===== src/rtl/p09_block_state_ctrl_pkg.sv =====
// p09_block_state_ctrl_pkg: shared geometry, FSM encoding and counter limits
package p09_block_state_ctrl_pkg;
    localparam int BLOCKS_PER_ROW = 13;
    localparam int NUM_ROWS = 15;
    localparam int CNT_W = 4;
    localparam logic [7:0] MAX_BLOCKS = 8'd195;
    typedef enum logic {ST_INIT = 1'b0, ST_RUN = 1'b1} state_t;
endpackage


===== src/rtl/p09_popcount13.sv =====
// p09_popcount13: counts set bits of a 13-bit word (used for cleared blocks)
module p09_popcount13
    import p09_block_state_ctrl_pkg::*;
(
    input  logic [12:0]      i_bits,
    output logic [CNT_W-1:0] o_count
);
    always_comb begin
        o_count = '0;
        for (int i = 0; i < 13; i++) o_count = o_count + CNT_W'(i_bits[i]);
    end
endmodule


===== src/rtl/p09_block_state_ctrl.sv =====
// p09_block_state_ctrl: per-row block bitmap with refill FSM and remaining-block counter
module p09_block_state_ctrl #(
    parameter int BLOCKS_PER_ROW = p09_block_state_ctrl_pkg::BLOCKS_PER_ROW,
    parameter int NUM_ROWS = p09_block_state_ctrl_pkg::NUM_ROWS
) (
    input  logic                      clk,
    input  logic                      nRst,
    input  logic                      new_frame,
    input  logic                      go_next_line,
    input  logic                      write_block_line_state,
    input  logic [BLOCKS_PER_ROW-1:0] new_block_line_state,
    input  logic                      level_start,
    output logic [BLOCKS_PER_ROW-1:0] block_line_state,
    output logic [7:0]                blocks_remaining,
    output logic                      init_busy,
    output logic                      level_clear
);
    import p09_block_state_ctrl_pkg::*;
    localparam logic [3:0] LAST_ROW = 4'(NUM_ROWS - 1);
    state_t r_state, w_state_next;
    logic [BLOCKS_PER_ROW-1:0] r_rows [NUM_ROWS];
    logic [3:0] r_row_ptr, r_init_row, w_ptr_next;
    logic [7:0] r_remaining, w_remaining_next;
    logic r_level_clear, w_write, w_init_wr, w_init_done;
    logic [BLOCKS_PER_ROW-1:0] w_old, w_new;
    logic [CNT_W-1:0] w_cleared;
    assign w_old = r_rows[r_row_ptr];
    assign w_new = w_old & new_block_line_state;
    p09_popcount13 u_pop (.i_bits(w_old & ~w_new), .o_count(w_cleared));
    always_ff @(posedge clk) r_state <= !nRst ? ST_INIT : w_state_next;
    always_comb begin
        w_init_done = r_state == ST_INIT && r_init_row == LAST_ROW && !level_start;
        w_init_wr = r_state == ST_INIT && !level_start;
        w_write = r_state == ST_RUN && write_block_line_state && !level_start;
        w_state_next = level_start ? ST_INIT : w_init_done ? ST_RUN : r_state;
        w_ptr_next = new_frame ? 4'd0 : !go_next_line ? r_row_ptr :
                     r_row_ptr == LAST_ROW ? 4'd0 : r_row_ptr + 4'd1;
        // saturate so a cleared-bit count can never wrap the counter
        w_remaining_next = w_write ? ({4'd0, w_cleared} > r_remaining ? 8'd0 : r_remaining - {4'd0, w_cleared}) :
                           w_init_done ? MAX_BLOCKS : r_remaining;
        init_busy = r_state == ST_INIT;
    end
    always_ff @(posedge clk) begin
        if (!nRst) begin
            for (int i = 0; i < NUM_ROWS; i++) r_rows[i] <= '0;
            r_row_ptr <= '0;
            r_init_row <= '0;
            r_remaining <= '0;
            r_level_clear <= 1'b0;
        end else begin
            r_row_ptr <= w_ptr_next;
            r_remaining <= w_remaining_next;
            r_level_clear <= w_write && r_remaining != 8'd0 && w_remaining_next == 8'd0;
            r_init_row <= level_start ? 4'd0 : r_state == ST_INIT ? r_init_row + 4'd1 : r_init_row;
            if (w_init_wr) r_rows[r_init_row] <= '1;
            if (w_write) r_rows[r_row_ptr] <= w_new;
        end
    end
    assign block_line_state = w_old;
    assign blocks_remaining = r_remaining;
    assign level_clear = r_level_clear;
endmodule


===== config.mk =====
export PLATFORM = asap7
export DESIGN_NAME = p09_block_state_ctrl
export DESIGN_NICKNAME = d
export VERILOG_FILES = /design/src/rtl/p09_block_state_ctrl_pkg.sv /design/src/rtl/p09_popcount13.sv /design/src/rtl/p09_block_state_ctrl.sv
export SDC_FILE = /design/constraint.sdc
export NUM_CORES = 1
export LEC_CHECK = 0
export BUFFER_PORTS_ARGS = -buffer_cell BUFx2_ASAP7_75t_R
export CAP_MARGIN = 30
export CORE_MARGIN = 1
export CORE_UTILIZATION = 51
export CORNER = BC
export CTS_CLUSTER_SIZE = 20
export DETAILED_ROUTE_END_ITERATION = 12
export PLACE_DENSITY = 0.7
export RECOVER_POWER = 25
export SLEW_MARGIN = 20
export SYNTH_ARGS = -nofsm -noshare
export SYNTH_HDL_FRONTEND = slang
export SYNTH_SLANG_ARGS = --single-unit
export TNS_END_PERCENT = 100

===== constraint.sdc =====
# times in ps, capacitances in fF
create_clock -name clk -period 830 [get_ports clk]
set_input_delay 0 -clock clk [delete_from_list [all_inputs] [get_ports clk]]
set_output_delay 0 -clock clk [all_outputs]
set_load 2 [all_outputs]

==> parameters.txt, run 1 <==
Parameter                              Value

Run status
  Status    finished, final reports clean

Drt
  Wire length per cell    2.50 µm
  Total wire length    4.17 mm
  Pre-Repair DR Iteration Count    6
  Number of DRC violations after detailed routing    0
  Detailed Route Iter0 Violations    414
  Via total after detailed routing    13,300
  Avg Vias per Cell    7.95
  Number of routed nets with antenna violations    0

Clocking
  Post-cts hold buffer count    35
  Clock buffer count from CTS    27
  Clock tree from TritonCTS    done
  Clock transition at the register clock pins on the worst setup and hold paths after CTS    13 ps
  Skew-Pair Late Insertion Delay    74 ps
  Num Clock Sinks    230
  Root Buffer    BUFx4_ASAP7_75t_R
  Number of resized instances in the post-cts repair step    0
  Maximum buffer depth of the clock tree    3
  Number of buffers inserted by post-CTS setup repair    0
  H-Tree Depth    1

GRT
  Total congestion overflow after global routing    0
  Total GRT Usage    11.9%
  Global-route wire length before repair    6.29 mm
  Number of global-route vias before repair    11,500
  Largest net degree at the start of global routing    139

STA
  Maximum clock frequency    1.29 GHz
  Rel. slew slack    41.1%
  Clock Skews    6.46 ps
  Setup repair after global routing missed its margin    no
  Post-layout min period    774 ps
  Setup TNS after final layout    0 ps
  Measured slew at the worst slew-check pin    188 ps
  Final setup violation count    0
  Final-report max-slew violation count    0
  Fraction of the cycle the final worst path needs    93.2%
  Number of endpoints with negative hold slack in the final report    0

Min path
  Destination of the worst hold path    blocks_remaining[0]
  Hold Path Depth    8
  Class of the tightest hold or removal check    in2reg
  HP Start    new_block_line_state[3]

Layout
  Area of the multi-input gates    86.1 µm²
  Register Area    67.1 µm²
  Final core utilization    54.9%
  Count of nets after finishing    1,545
  Layout cell share with drive strength beyond 1    20.5%
  Final antenna diode count    0
  Area delta synth->final    5.20%
  Fill cell instance count of the final layout    1,749

Setup path
  Kind of end point of the critical path    register
  Register-to-Register Path Depth    27
  R2r endpoint    level_clear
  Startpoint class of the critical path    register
  CP Max Fanout    31
  Worst Setup Path Type    reg2reg
  Arr. time, crit path    838 ps
  Required time reported for the critical path endpoint    894 ps
  Worst reg2reg setup slack    56 ps

Logic synthesis
  Yosys synthesis warning count    1
  Area share of the largest cell type after synthesis    38.7%
  Simple-gate share of the synthesized area    24.0%
  Largest cells by area after synthesis    DFFHQNx1_ASAP7_75t_R 39%, AO21x1_ASAP7_75t_R 15%, AND3x1_ASAP7_75t_R 12%
  Flip-flop and latch count after synthesis    230
  Mean instance size in the synthesized netlist    0.114 µm²
  Sequential element share of the synthesized area    38.7%
  Compound-Gate Fraction of Synth Area    23.8%
  Main combinational cell family by area after synthesis    simple AND/OR/NAND/NOR gates
  Cell count after synthesis    1,518
  Cell variety after synth    33
  Synth Cell Area    173 µm²
  Area share of xor/xnor cells in the synthesized design    0.741%
  Post-Syn Nets    1,547
  Largest area contributor in the synthesized netlist    DFFHQNx1_ASAP7_75t_R
  Arithmetic-cell share of the synthesized area counting full adders, half adders and majority gates    1.18%

Place
  Number of input and output port buffers inserted    41
  Global placement routability congestion    0.601
  DP HPWL    2.65 mm

Die
  Initial Util    52.1%
  Vertical extent of the die    20.4 µm
  Die Outline Area    417 µm²
  X dimension of the die    20.4 µm
  Total number of placement rows    67
  Core area    332 µm²
  Boundary pin count    42

Power and ir drop
  Sequential group share of total power    45.9%
  Switching power total    242 µW
  Fraction of power spent switching nets    25.9%
  Gate power share    16.5%
  Cell Int Power    692 µW
  Clk pwr share    37.6%
  IR drop worst, VDD    1.48 mV
  Power density over the cells    5120 nW/µm²
  Leakage    0.129 µW

Run
  Max capacitance violation total    0
## power groups by stage
stage          logic, µW  registers, µW  clock network [µW]
6_report             154            428                 351
5_1_grt              160            428                 364
4_1_cts              152            428                 351
3_5_place_dp         148            441                   0
3_3_place_gp         148            441                   0
2_1_floorplan        131            441                   0
## Yosys cell counts, drive strengths merged
cell type,n
AND2,59
AND3,228
AND4,8
AND5,1
AO21,295
AO22,9
AO32,3
AOI21,7
AOI211,1
AOI22,2
AOI221,3
BUF,118
DFFHQN,230
FA,10
INV,258
NAND2,101
NAND3,3
NOR2,23
NOR3,1
OA21,28
OA211,71
OA22,2
OA33,2
OAI21,2
OR2,7
OR3,34
OR4,2
OR5,2
XNOR2,6
XOR2,2
## cell usage in the layout, fill, tap and decap left out, types with 24 or more instances in the layout
| master | instances |
|---|---|
| AND2x2_ASAP7_75t_R | 59 |
| OA21x2_ASAP7_75t_R | 28 |
| NAND2x1_ASAP7_75t_R | 101 |
| AO21x1_ASAP7_75t_R | 295 |
| AND3x1_ASAP7_75t_R | 228 |
| INVx1_ASAP7_75t_R | 258 |
| DFFHQNx1_ASAP7_75t_R | 228 |
| BUFx8_ASAP7_75t_R | 24 |
| BUFx2_ASAP7_75t_R | 87 |
| OA211x2_ASAP7_75t_R | 71 |
| OR3x1_ASAP7_75t_R | 34 |
## critical path, cell delays in order, from the launching register on
cell and delay (ps):
DFFHQNx2_ASAP7_75t_R 45, INVx1_ASAP7_75t_R 49, OA211x2_ASAP7_75t_R 58, OR3x1_ASAP7_75t_R 21, AND3x1_ASAP7_75t_R 13, AO21x1_ASAP7_75t_R 20
AND2x2_ASAP7_75t_R 19, FAx1_ASAP7_75t_R 44, INVx1_ASAP7_75t_R 15, FAx1_ASAP7_75t_R 30, INVx1_ASAP7_75t_R 14, FAx1_ASAP7_75t_R 52
INVx1_ASAP7_75t_R 15, FAx1_ASAP7_75t_R 60, NOR2x1_ASAP7_75t_R 23, NAND3x1_ASAP7_75t_R 21, AND2x2_ASAP7_75t_R 18, FAx1_ASAP7_75t_R 29
INVx1_ASAP7_75t_R 15, FAx1_ASAP7_75t_R 25, FAx1_ASAP7_75t_R 22, INVx1_ASAP7_75t_R 17, AND2x2_ASAP7_75t_R 18, INVx1_ASAP7_75t_R 9
AOI21x1_ASAP7_75t_R 21, OA22x2_ASAP7_75t_R 26, AND4x1_ASAP7_75t_R 20, AND4x2_ASAP7_75t_R 25
## cells by family (layout without fill, tap and decap cells)
group                      Yosys count  in the layout
and+or+nand+nor                    469            469
AOI/OAI and AO/OA                  425            425
xor gates and xnor gates             8              8
buffers and inverters              376            393
DFF                                230            230
adders and majority gates           10             10
## worst max-delay path by stage
stage,to,from
finish,level_clear,register
global route,level_clear,register
CTS,level_clear,register
detailed placement,level_clear,register
global placement,level_clear,register
floorplan,level_clear,register
## state kept, by name (all words and copies together), names as in the netlist, named ones only
register          flops
r_row_ptr             4
r_state               1
r_init_row            4
r_rows              208
blocks_remaining      8
level_clear           1
## metrics by stage
step	setup slack [ps]	total power, µW	instance area (µm²)	hold slack, ps	instances
floorplan	91.9	572	173	11.5	1518
global placement	67.6	589	173	28.9	1585
detailed placement	60.8	589	173	29.7	1585
CTS	62.7	931	182	1.01	1668
global route	33.5	953	182	1.16	1669
finish	56.3	934	182	2.84	1669
## cell type report
type / instances / share of cell area, %
clock buffer: 48 / 3.73
sequential: 230 / 36.8
inverter: 258 / 6.19
tap: 134 / 2.14
timing repair buffer: 87 / 3.86
multi-input combinational: 912 / 47.2
## per-layer routing
layer / wire (µm) / share of wire [%] / global-route usage (%) / vias to the layer above
M5: 79 / 1.9 / 1.70 / 0
M1: - / - / - / 4995
M7: 0 / 0 / 0 / -
M6: 0 / 0 / 0 / 0
M2: 1600 / 38 / 30.3 / 7301
M3: 2010 / 48 / 23.9 / 897
M4: 484 / 12 / 1.97 / 82
No activity file was read; power rests on OpenSTA's default activity.
==> run 2: changes to the inputs <==
- BUFFER_PORTS_ARGS: -buffer_cell BUFx2_ASAP7_75t_R -> -buffer_cell BUFx3_ASAP7_75t_R
==> run 2 against run 1 <==
First-iteration DRC count up 3.1%. Largest power group unchanged. Largest cell class unchanged. Clock power up 11%. Critical path depth unchanged.
==> parameters.txt, run 2 (synthesized netlist as in run 1, its figures left out) <==
Parameter                              Value

Run status
  Status    finished, final reports clean

Die
  Boundary pin count    42 (unchanged)
  Die Outline Area    417 µm² (unchanged)
  Initial Util    52.1% (unchanged)
  Vertical extent of the die    20.4 µm (unchanged)
  Core area    332 µm² (unchanged)
  X dimension of the die    20.4 µm (unchanged)
  Total number of placement rows    67 (unchanged)

Run
  Max capacitance violation total    0 (unchanged)

Drt
  Pre-Repair DR Iteration Count    4 (-2)
  Total wire length    4.28 mm (+2.7%)
  Wire length per cell    2.54 µm (+1.8%)
  Via total after detailed routing    13,400 (+0.71%)
  Number of DRC violations after detailed routing    0 (unchanged)
  Number of routed nets with antenna violations    0 (unchanged)
  Detailed Route Iter0 Violations    427 (+3.1%)
  Avg Vias per Cell    7.94 (-0.19%)

STA
  Fraction of the cycle the final worst path needs    97.5% (+4.3 points)
  Setup repair after global routing missed its margin    no
  Rel. slew slack    35.0% (-6.2 points)
  Final setup violation count    0 (unchanged)
  Clock Skews    6.63 ps (+0.169 ps)
  Setup TNS after final layout    0 ps (unchanged)
  Tightest hold margin    0.273 ps (-2.57 ps)
  Post-layout min period    810 ps (+35.8 ps)
  Final-report max-slew violation count    0 (unchanged)
  Number of endpoints with negative hold slack in the final report    0 (unchanged)
  Maximum clock frequency    1.24 GHz (-4.4%)
  Measured slew at the worst slew-check pin    208 ps (+19.7 ps)

Min path
  Hold Path Depth    6 (-2)
  Destination of the worst hold path    r_rows[9][6]
  HP Start    nRst
  Class of the tightest hold or removal check    in2reg

Power and ir drop
  Leakage    0.132 µW (+2.3%)
  IR drop worst, VDD    1.66 mV (+13%)
  Final total power    975 µW (+4.4%)
  Power density over the cells    5280 nW/µm² (+3.0%)

Setup path
  Register-to-Register Path Depth    27 (unchanged)
  Kind of end point of the critical path    register
  Startpoint class of the critical path    register
  R2r endpoint    level_clear
  Worst reg2reg setup slack    20 ps (-36 ps)
  Arr. time, crit path    877 ps (+39 ps)
  Worst Setup Path Type    reg2reg
  CP Max Fanout    107 (+250%)
  Required time reported for the critical path endpoint    897 ps (+3 ps)

Clocking
  H-Tree Depth    1 (unchanged)
  Num Clock Sinks    230 (unchanged)
  Clock buffer count from CTS    28 (+3.7%)
  Skew-Pair Late Insertion Delay    77 ps (+3 ps)
  Root Buffer    BUFx4_ASAP7_75t_R
  Clock tree from TritonCTS    done
  Number of buffers inserted by post-CTS setup repair    0 (unchanged)
  Maximum buffer depth of the clock tree    3 (unchanged)
  Clock transition at the register clock pins on the worst setup and hold paths after CTS    12 ps (about the same)

Layout
  Final antenna diode count    0 (unchanged)
  Layout cell share with drive strength beyond 1    21.3% (+0.77 points)
  Area delta synth->final    6.67%
  Final core utilization    55.6% (+0.76 points)
  Commonest non-fill, non-tap cell in the layout    AO21x1_ASAP7_75t_R
  Flip-flop count of the largest register after layout    208 (unchanged)
  Non-Filler Cell Area, Final    185 µm² (+1.4%)
  Register with the highest flop count    r_rows
  Fill cell instance count of the final layout    1,808 (+3.4%)
  Count of nets after finishing    1,558 (+0.84%)
  Most used cells in the layout excluding fill and tap cells    295 x AO21x1_ASAP7_75t_R, 258 x INVx1_ASAP7_75t_R, 228 x AND3x1_ASAP7_75t_R, 228 x DFFHQNx1_ASAP7_75t_R, 101 x NAND2x1_ASAP7_75t_R

Place
  DP HPWL    2.68 mm (+1.2%)
  Global placement routability congestion    0.597 (-0.77%)
  Number of input and output port buffers inserted    41 (unchanged)
  Cell Area, Placed    173 µm² (+0.52%)

GRT
  Number of global-route vias before repair    11,600 (+0.50%)
  Global-route wire length before repair    6.36 mm (+1.2%)
  Largest net degree at the start of global routing    155 (+12%)
  Total GRT Usage    12.2% (+0.24 points)
  Total congestion overflow after global routing    0 (unchanged)
run 2: layer usage:
layer	share of wire [%]	global-route usage (%)	vias up	wire, µm
M1	-	-	5023	-
M2	38	30.0	7229	1610
M3	48	24.1	1021	2040
M4	13	3.11	94	542
M5	2.1	2.07	2	91
M6	0	0	0	0
M7	0	0	-	0
run 2: through the flow:
step | setup WS (ps) | cells
global route | 13.8 | 1684
global placement | 68.5 | 1583
finish | 20.5 | 1684
floorplan | 91.9 | 1518
CTS | 69.0 | 1682
detailed placement | 71.7 | 1584
run 2: layout make-up:
cell class | instances | area (µm²) | share of cell area (%)
Clock buffer | 50 | 7.57 | 4.10
Timing Repair Buffer | 99 | 8.62 | 4.66
Clock inverter | 1 | 0.117 | 0.0631
Tap cell | 134 | 3.91 | 2.12
Multi-Input combinational cell | 912 | 86.1 | 46.6
Sequential cell | 230 | 67.1 | 36.3
Inverter | 258 | 11.3 | 6.11
run 2: timing repair:
| action | CTS | global route |
|---|---|---|
| hold endpoints to repair | 209 | 1 |
| gates resized for setup | 0 | 2 |
| hold buffers | 47 | 1 |
| setup endpoints to repair | 0 | 6 |
run 2: report_power, final:
part | internal (µW) | leakage (µW) | total, µW | switching (µW)
Clock | 229 | 0.00652 | 388 | 159
Sequential | 425 | 0.0379 | 428 | 3.20
Combinational | 71.2 | 0.0872 | 159 | 87.3
run 2: worst max-delay path, cell delays in order, from the launching register on:
cell and delay, ps:
DFFHQNx3_ASAP7_75t_R 52, BUFx24_ASAP7_75t_R 26, BUFx16f_ASAP7_75t_R 30, OA211x2_ASAP7_75t_R 48, OR3x1_ASAP7_75t_R 21, AND3x1_ASAP7_75t_R 14
AO21x1_ASAP7_75t_R 20, AND2x2_ASAP7_75t_R 18, FAx1_ASAP7_75t_R 41, INVx1_ASAP7_75t_R 13, FAx1_ASAP7_75t_R 34, INVx1_ASAP7_75t_R 15
FAx1_ASAP7_75t_R 50, INVx1_ASAP7_75t_R 14, FAx1_ASAP7_75t_R 60, NOR2x1_ASAP7_75t_R 23, NAND3x1_ASAP7_75t_R 20, AND2x2_ASAP7_75t_R 18
FAx1_ASAP7_75t_R 29, INVx1_ASAP7_75t_R 15, FAx1_ASAP7_75t_R 24, FAx1_ASAP7_75t_R 22, INVx1_ASAP7_75t_R 17, FAx1_ASAP7_75t_R 40
NAND2x1_ASAP7_75t_R 15, OA22x2_ASAP7_75t_R 20, AND4x1_ASAP7_75t_R 22, AND4x2_ASAP7_75t_R 25
run 2: worst max path at each step:
stage                   from           to  slack [ps]  cells past startpoint
detailed placement  register  level_clear          72                     26
finish              register  level_clear          20                     27
floorplan           register  level_clear          92                     31
global placement    register  level_clear          68                     27
CTS                 register  level_clear          69                     26
global route        register  level_clear          14                     28
==> run 3: changes to the inputs <==
- CORE_UTILIZATION: 51 -> 40
- PLACE_DENSITY: 0.7 -> unset
==> run 3 against run 2 <==
Final area about the same. Non-clock buffer count did not move. Clock skew is 1.1 ps higher. Register-to-register slack improved by 37 ps. First-iteration DRC count decreased by 24%. Die area rose by 25%. Worst setup slack improved by 37 ps. Combinational power hardly changed. Hold slack improved by 3.0 ps. Critical path depth unchanged. Clock power rose by 2%.
==> parameters.txt, run 3 (synthesized netlist as in run 1, its figures left out) <==
Parameter                              Value

Clocking
  Clock tree from TritonCTS    done
  Number of resized instances in the post-cts repair step    0 (unchanged)
  Num Clock Sinks    230 (unchanged)
  Root Buffer    BUFx4_ASAP7_75t_R
  Maximum buffer depth of the clock tree    3 (unchanged)
  Clock buffer count from CTS    28 (unchanged)
  Clock transition at the register clock pins on the worst setup and hold paths after CTS    13 ps (about the same)
  H-Tree Depth    1 (unchanged)
  Skew-Pair Late Insertion Delay    78 ps (about the same)

Power and ir drop
  Final total power    978 µW (+0.25%)
  Fraction of power spent switching nets    25.4% (-0.23 points)
  Sequential group share of total power    43.8% (about the same)
  Clk pwr share    40.3% (+0.5 points)
  Gate power share    15.9% (-0.4 points)
  IR drop worst, VDD    2.05 mV (+23%)
  Cell Int Power    729 µW (+0.57%)
  Leakage    0.130 µW (-0.95%)
  Power density over the cells    5290 nW/µm² (+0.22%)
  Switching power total    248 µW (-0.67%)

Drt
  M3 wire length    1.96 mm (-3.7%)
  WL M2    1.82 mm (+13%)
  Via total after detailed routing    13,100 (-2.4%)
  Avg Vias per Cell    7.66 (-3.5%)
  Wire length per cell    2.49 µm (-2.1%)
  Sum of M4 wire segment lengths after detailed routing    381 µm (-30%)
  Total wire length    4.24 mm (-1.0%)
  Pre-Repair DR Iteration Count    4 (unchanged)
  Number of DRC violations after detailed routing    0 (unchanged)
  Number of routed nets with antenna violations    0 (unchanged)
  Detailed Route Iter0 Violations    325 (-24%)

GRT
  Total congestion overflow after global routing    0 (unchanged)
  Global-route wire length before repair    6.37 mm (about the same)
  Number of global-route vias before repair    11,300 (-2.2%)
  Global routing usage on M4    2.27% (-0.84 points)
  Layer with the highest usage    M2
  M2 usage    24.3% (-5.7 points)
  GR Util M3    18.2% (-5.9 points)
  Largest net degree at the start of global routing    78 (-50%)
  Total GRT Usage    9.46% (-2.7 points)

Layout
  Register with the highest flop count    r_rows
  Final antenna diode count    0 (unchanged)
  Most used cells in the layout excluding fill and tap cells    295 x AO21x1_ASAP7_75t_R, 258 x INVx1_ASAP7_75t_R, 228 x AND3x1_ASAP7_75t_R, 228 x DFFHQNx1_ASAP7_75t_R, 101 x NAND2x1_ASAP7_75t_R
  Layout cell share with drive strength beyond 1    21.3% (+0.051 points)
  Flip-flop count of the largest register after layout    208 (unchanged)
  Area delta synth->final    6.70% (about the same)
  Count of nets after finishing    1,558 (unchanged)
  Commonest non-fill, non-tap cell in the layout    AO21x1_ASAP7_75t_R

STA
  Final setup violation count    0 (unchanged)
  Clock Skews    7.72 ps (+1.09 ps)
  Fraction of the cycle the final worst path needs    93.1% (-4.4 points)
  Setup TNS after final layout    0 ps (unchanged)
  Setup repair after global routing missed its margin    no
  Post-layout min period    773 ps (-36.7 ps)
  Final-report max-slew violation count    0 (unchanged)
  Maximum clock frequency    1.29 GHz (+4.7%)
  Rel. slew slack    45.8% (+11 points)
  Number of endpoints with negative hold slack in the final report    0 (unchanged)
  Measured slew at the worst slew-check pin    174 ps (-34.6 ps)

Setup path
  Worst Setup Path Type    reg2reg
  Startpoint class of the critical path    register
  Required time reported for the critical path endpoint    898 ps (about the same)
  Kind of end point of the critical path    register
  Arr. time, crit path    840 ps (-36 ps)
  CP Max Fanout    77 (-28%)

Die
  X dimension of the die    22.8 µm (+12%)
  Core area    426 µm² (+28%)
  Die Outline Area    520 µm² (+25%)
  Boundary pin count    42 (unchanged)
  Vertical extent of the die    22.8 µm (+12%)
  Total number of placement rows    76 (+13%)
  Initial Util    40.7% (-11 points)

Min path
  Class of the tightest hold or removal check    in2reg

Place
  DP HPWL    2.67 mm (-0.41%)
  Global placement routability congestion    0.583 (-2.4%)
  Number of input and output port buffers inserted    41 (unchanged)

Run
  Max capacitance violation total    0 (unchanged)

Run status
  Status    finished, final reports clean
-- run 3: cell count changes in the layout (fill, tap and decap cells not counted), sizes merged --
| cell | delta |
|---|---|
| BUF | +2 |
| INV | -1 |
-- run 3: worst max-delay path, stage by stage (launching register included) --
cell and delay [ps]:
DFFHQNx3_ASAP7_75t_R 53, BUFx6f_ASAP7_75t_R 23, OA211x2_ASAP7_75t_R 53, OR3x1_ASAP7_75t_R 21
AND3x1_ASAP7_75t_R 13, AO21x1_ASAP7_75t_R 20, AND2x2_ASAP7_75t_R 18, FAx1_ASAP7_75t_R 41
INVx1_ASAP7_75t_R 14, FAx1_ASAP7_75t_R 29, INVx1_ASAP7_75t_R 14, FAx1_ASAP7_75t_R 50
INVx1_ASAP7_75t_R 15, FAx1_ASAP7_75t_R 59, NOR2x1_ASAP7_75t_R 22, NAND3x1_ASAP7_75t_R 20
AND2x2_ASAP7_75t_R 18, FAx1_ASAP7_75t_R 28, INVx1_ASAP7_75t_R 15, FAx1_ASAP7_75t_R 26
FAx1_ASAP7_75t_R 23, INVx1_ASAP7_75t_R 16, AND2x2_ASAP7_75t_R 18, INVx1_ASAP7_75t_R 9
AOI21x1_ASAP7_75t_R 22, OA22x2_ASAP7_75t_R 26, AND4x1_ASAP7_75t_R 21, AND4x2_ASAP7_75t_R 26
-- run 3: power by group through the flow --
stage | clock network [µW] | registers, µW | logic (µW)
final | 394 | 428 | 156
after global routing | 411 | 428 | 162
after CTS | 397 | 428 | 156
after detailed placement | 0 | 441 | 151
after global placement | 0 | 441 | 150
after floorplan | 0 | 441 | 131
-- run 3: cell type report --
class,count,area [µm²]
clock buffer,52,7.86
fill,2188,241
inverter,258,11.3
multi-input combinational,912,86.1
sequential,230,67.1
tap,152,4.43
timing repair buffer,99,8.03
-- run 3: metal layers --
layer  share of wire (%)  vias up
M1                     -     5023
M2                    43     7230
M3                    46      737
M4                   9.0       62
M5                   1.7        0
M6                     0        0
M7                     0        -
-- run 3: repair_timing --
| action | in CTS | in global routing |
|---|---|---|
| hold buffers | 45 | 0 |
| endpoints found under the hold margin | 226 | 0 |
| setup buffers | 0 | 0 |
-- run 3: per-stage QoR --
stage | util, % | instances | setup slack (ps) | hold WS [ps] | area, µm²
CTS | 43.5 | 1703 | 83.1 | 1.06 | 185
global placement | 40.8 | 1605 | 87.3 | 28.0 | 174
detailed placement | 40.9 | 1606 | 79.2 | 28.0 | 174
floorplan | - | 1518 | 91.9 | 11.5 | 173
global route | 43.4 | 1703 | 28.6 | 0.814 | 185
finish | 43.4 | 1703 | 57.2 | 3.25 | 185
-- run 3: path summary, 6_finish.rpt --
| kind | end | slack [ps] | startpoint | cells past startpoint |
|---|---|---|---|---|
| max | level_clear | 57 | register | 27 |
| min | r_rows[15][3] | 3 | new_block_line_state[3] | 4 |
| max reg2reg | level_clear | 57 | register | 27 |
| min reg2reg | r_rows[15][3] | 46 | r_rows[15][3] | 2 |
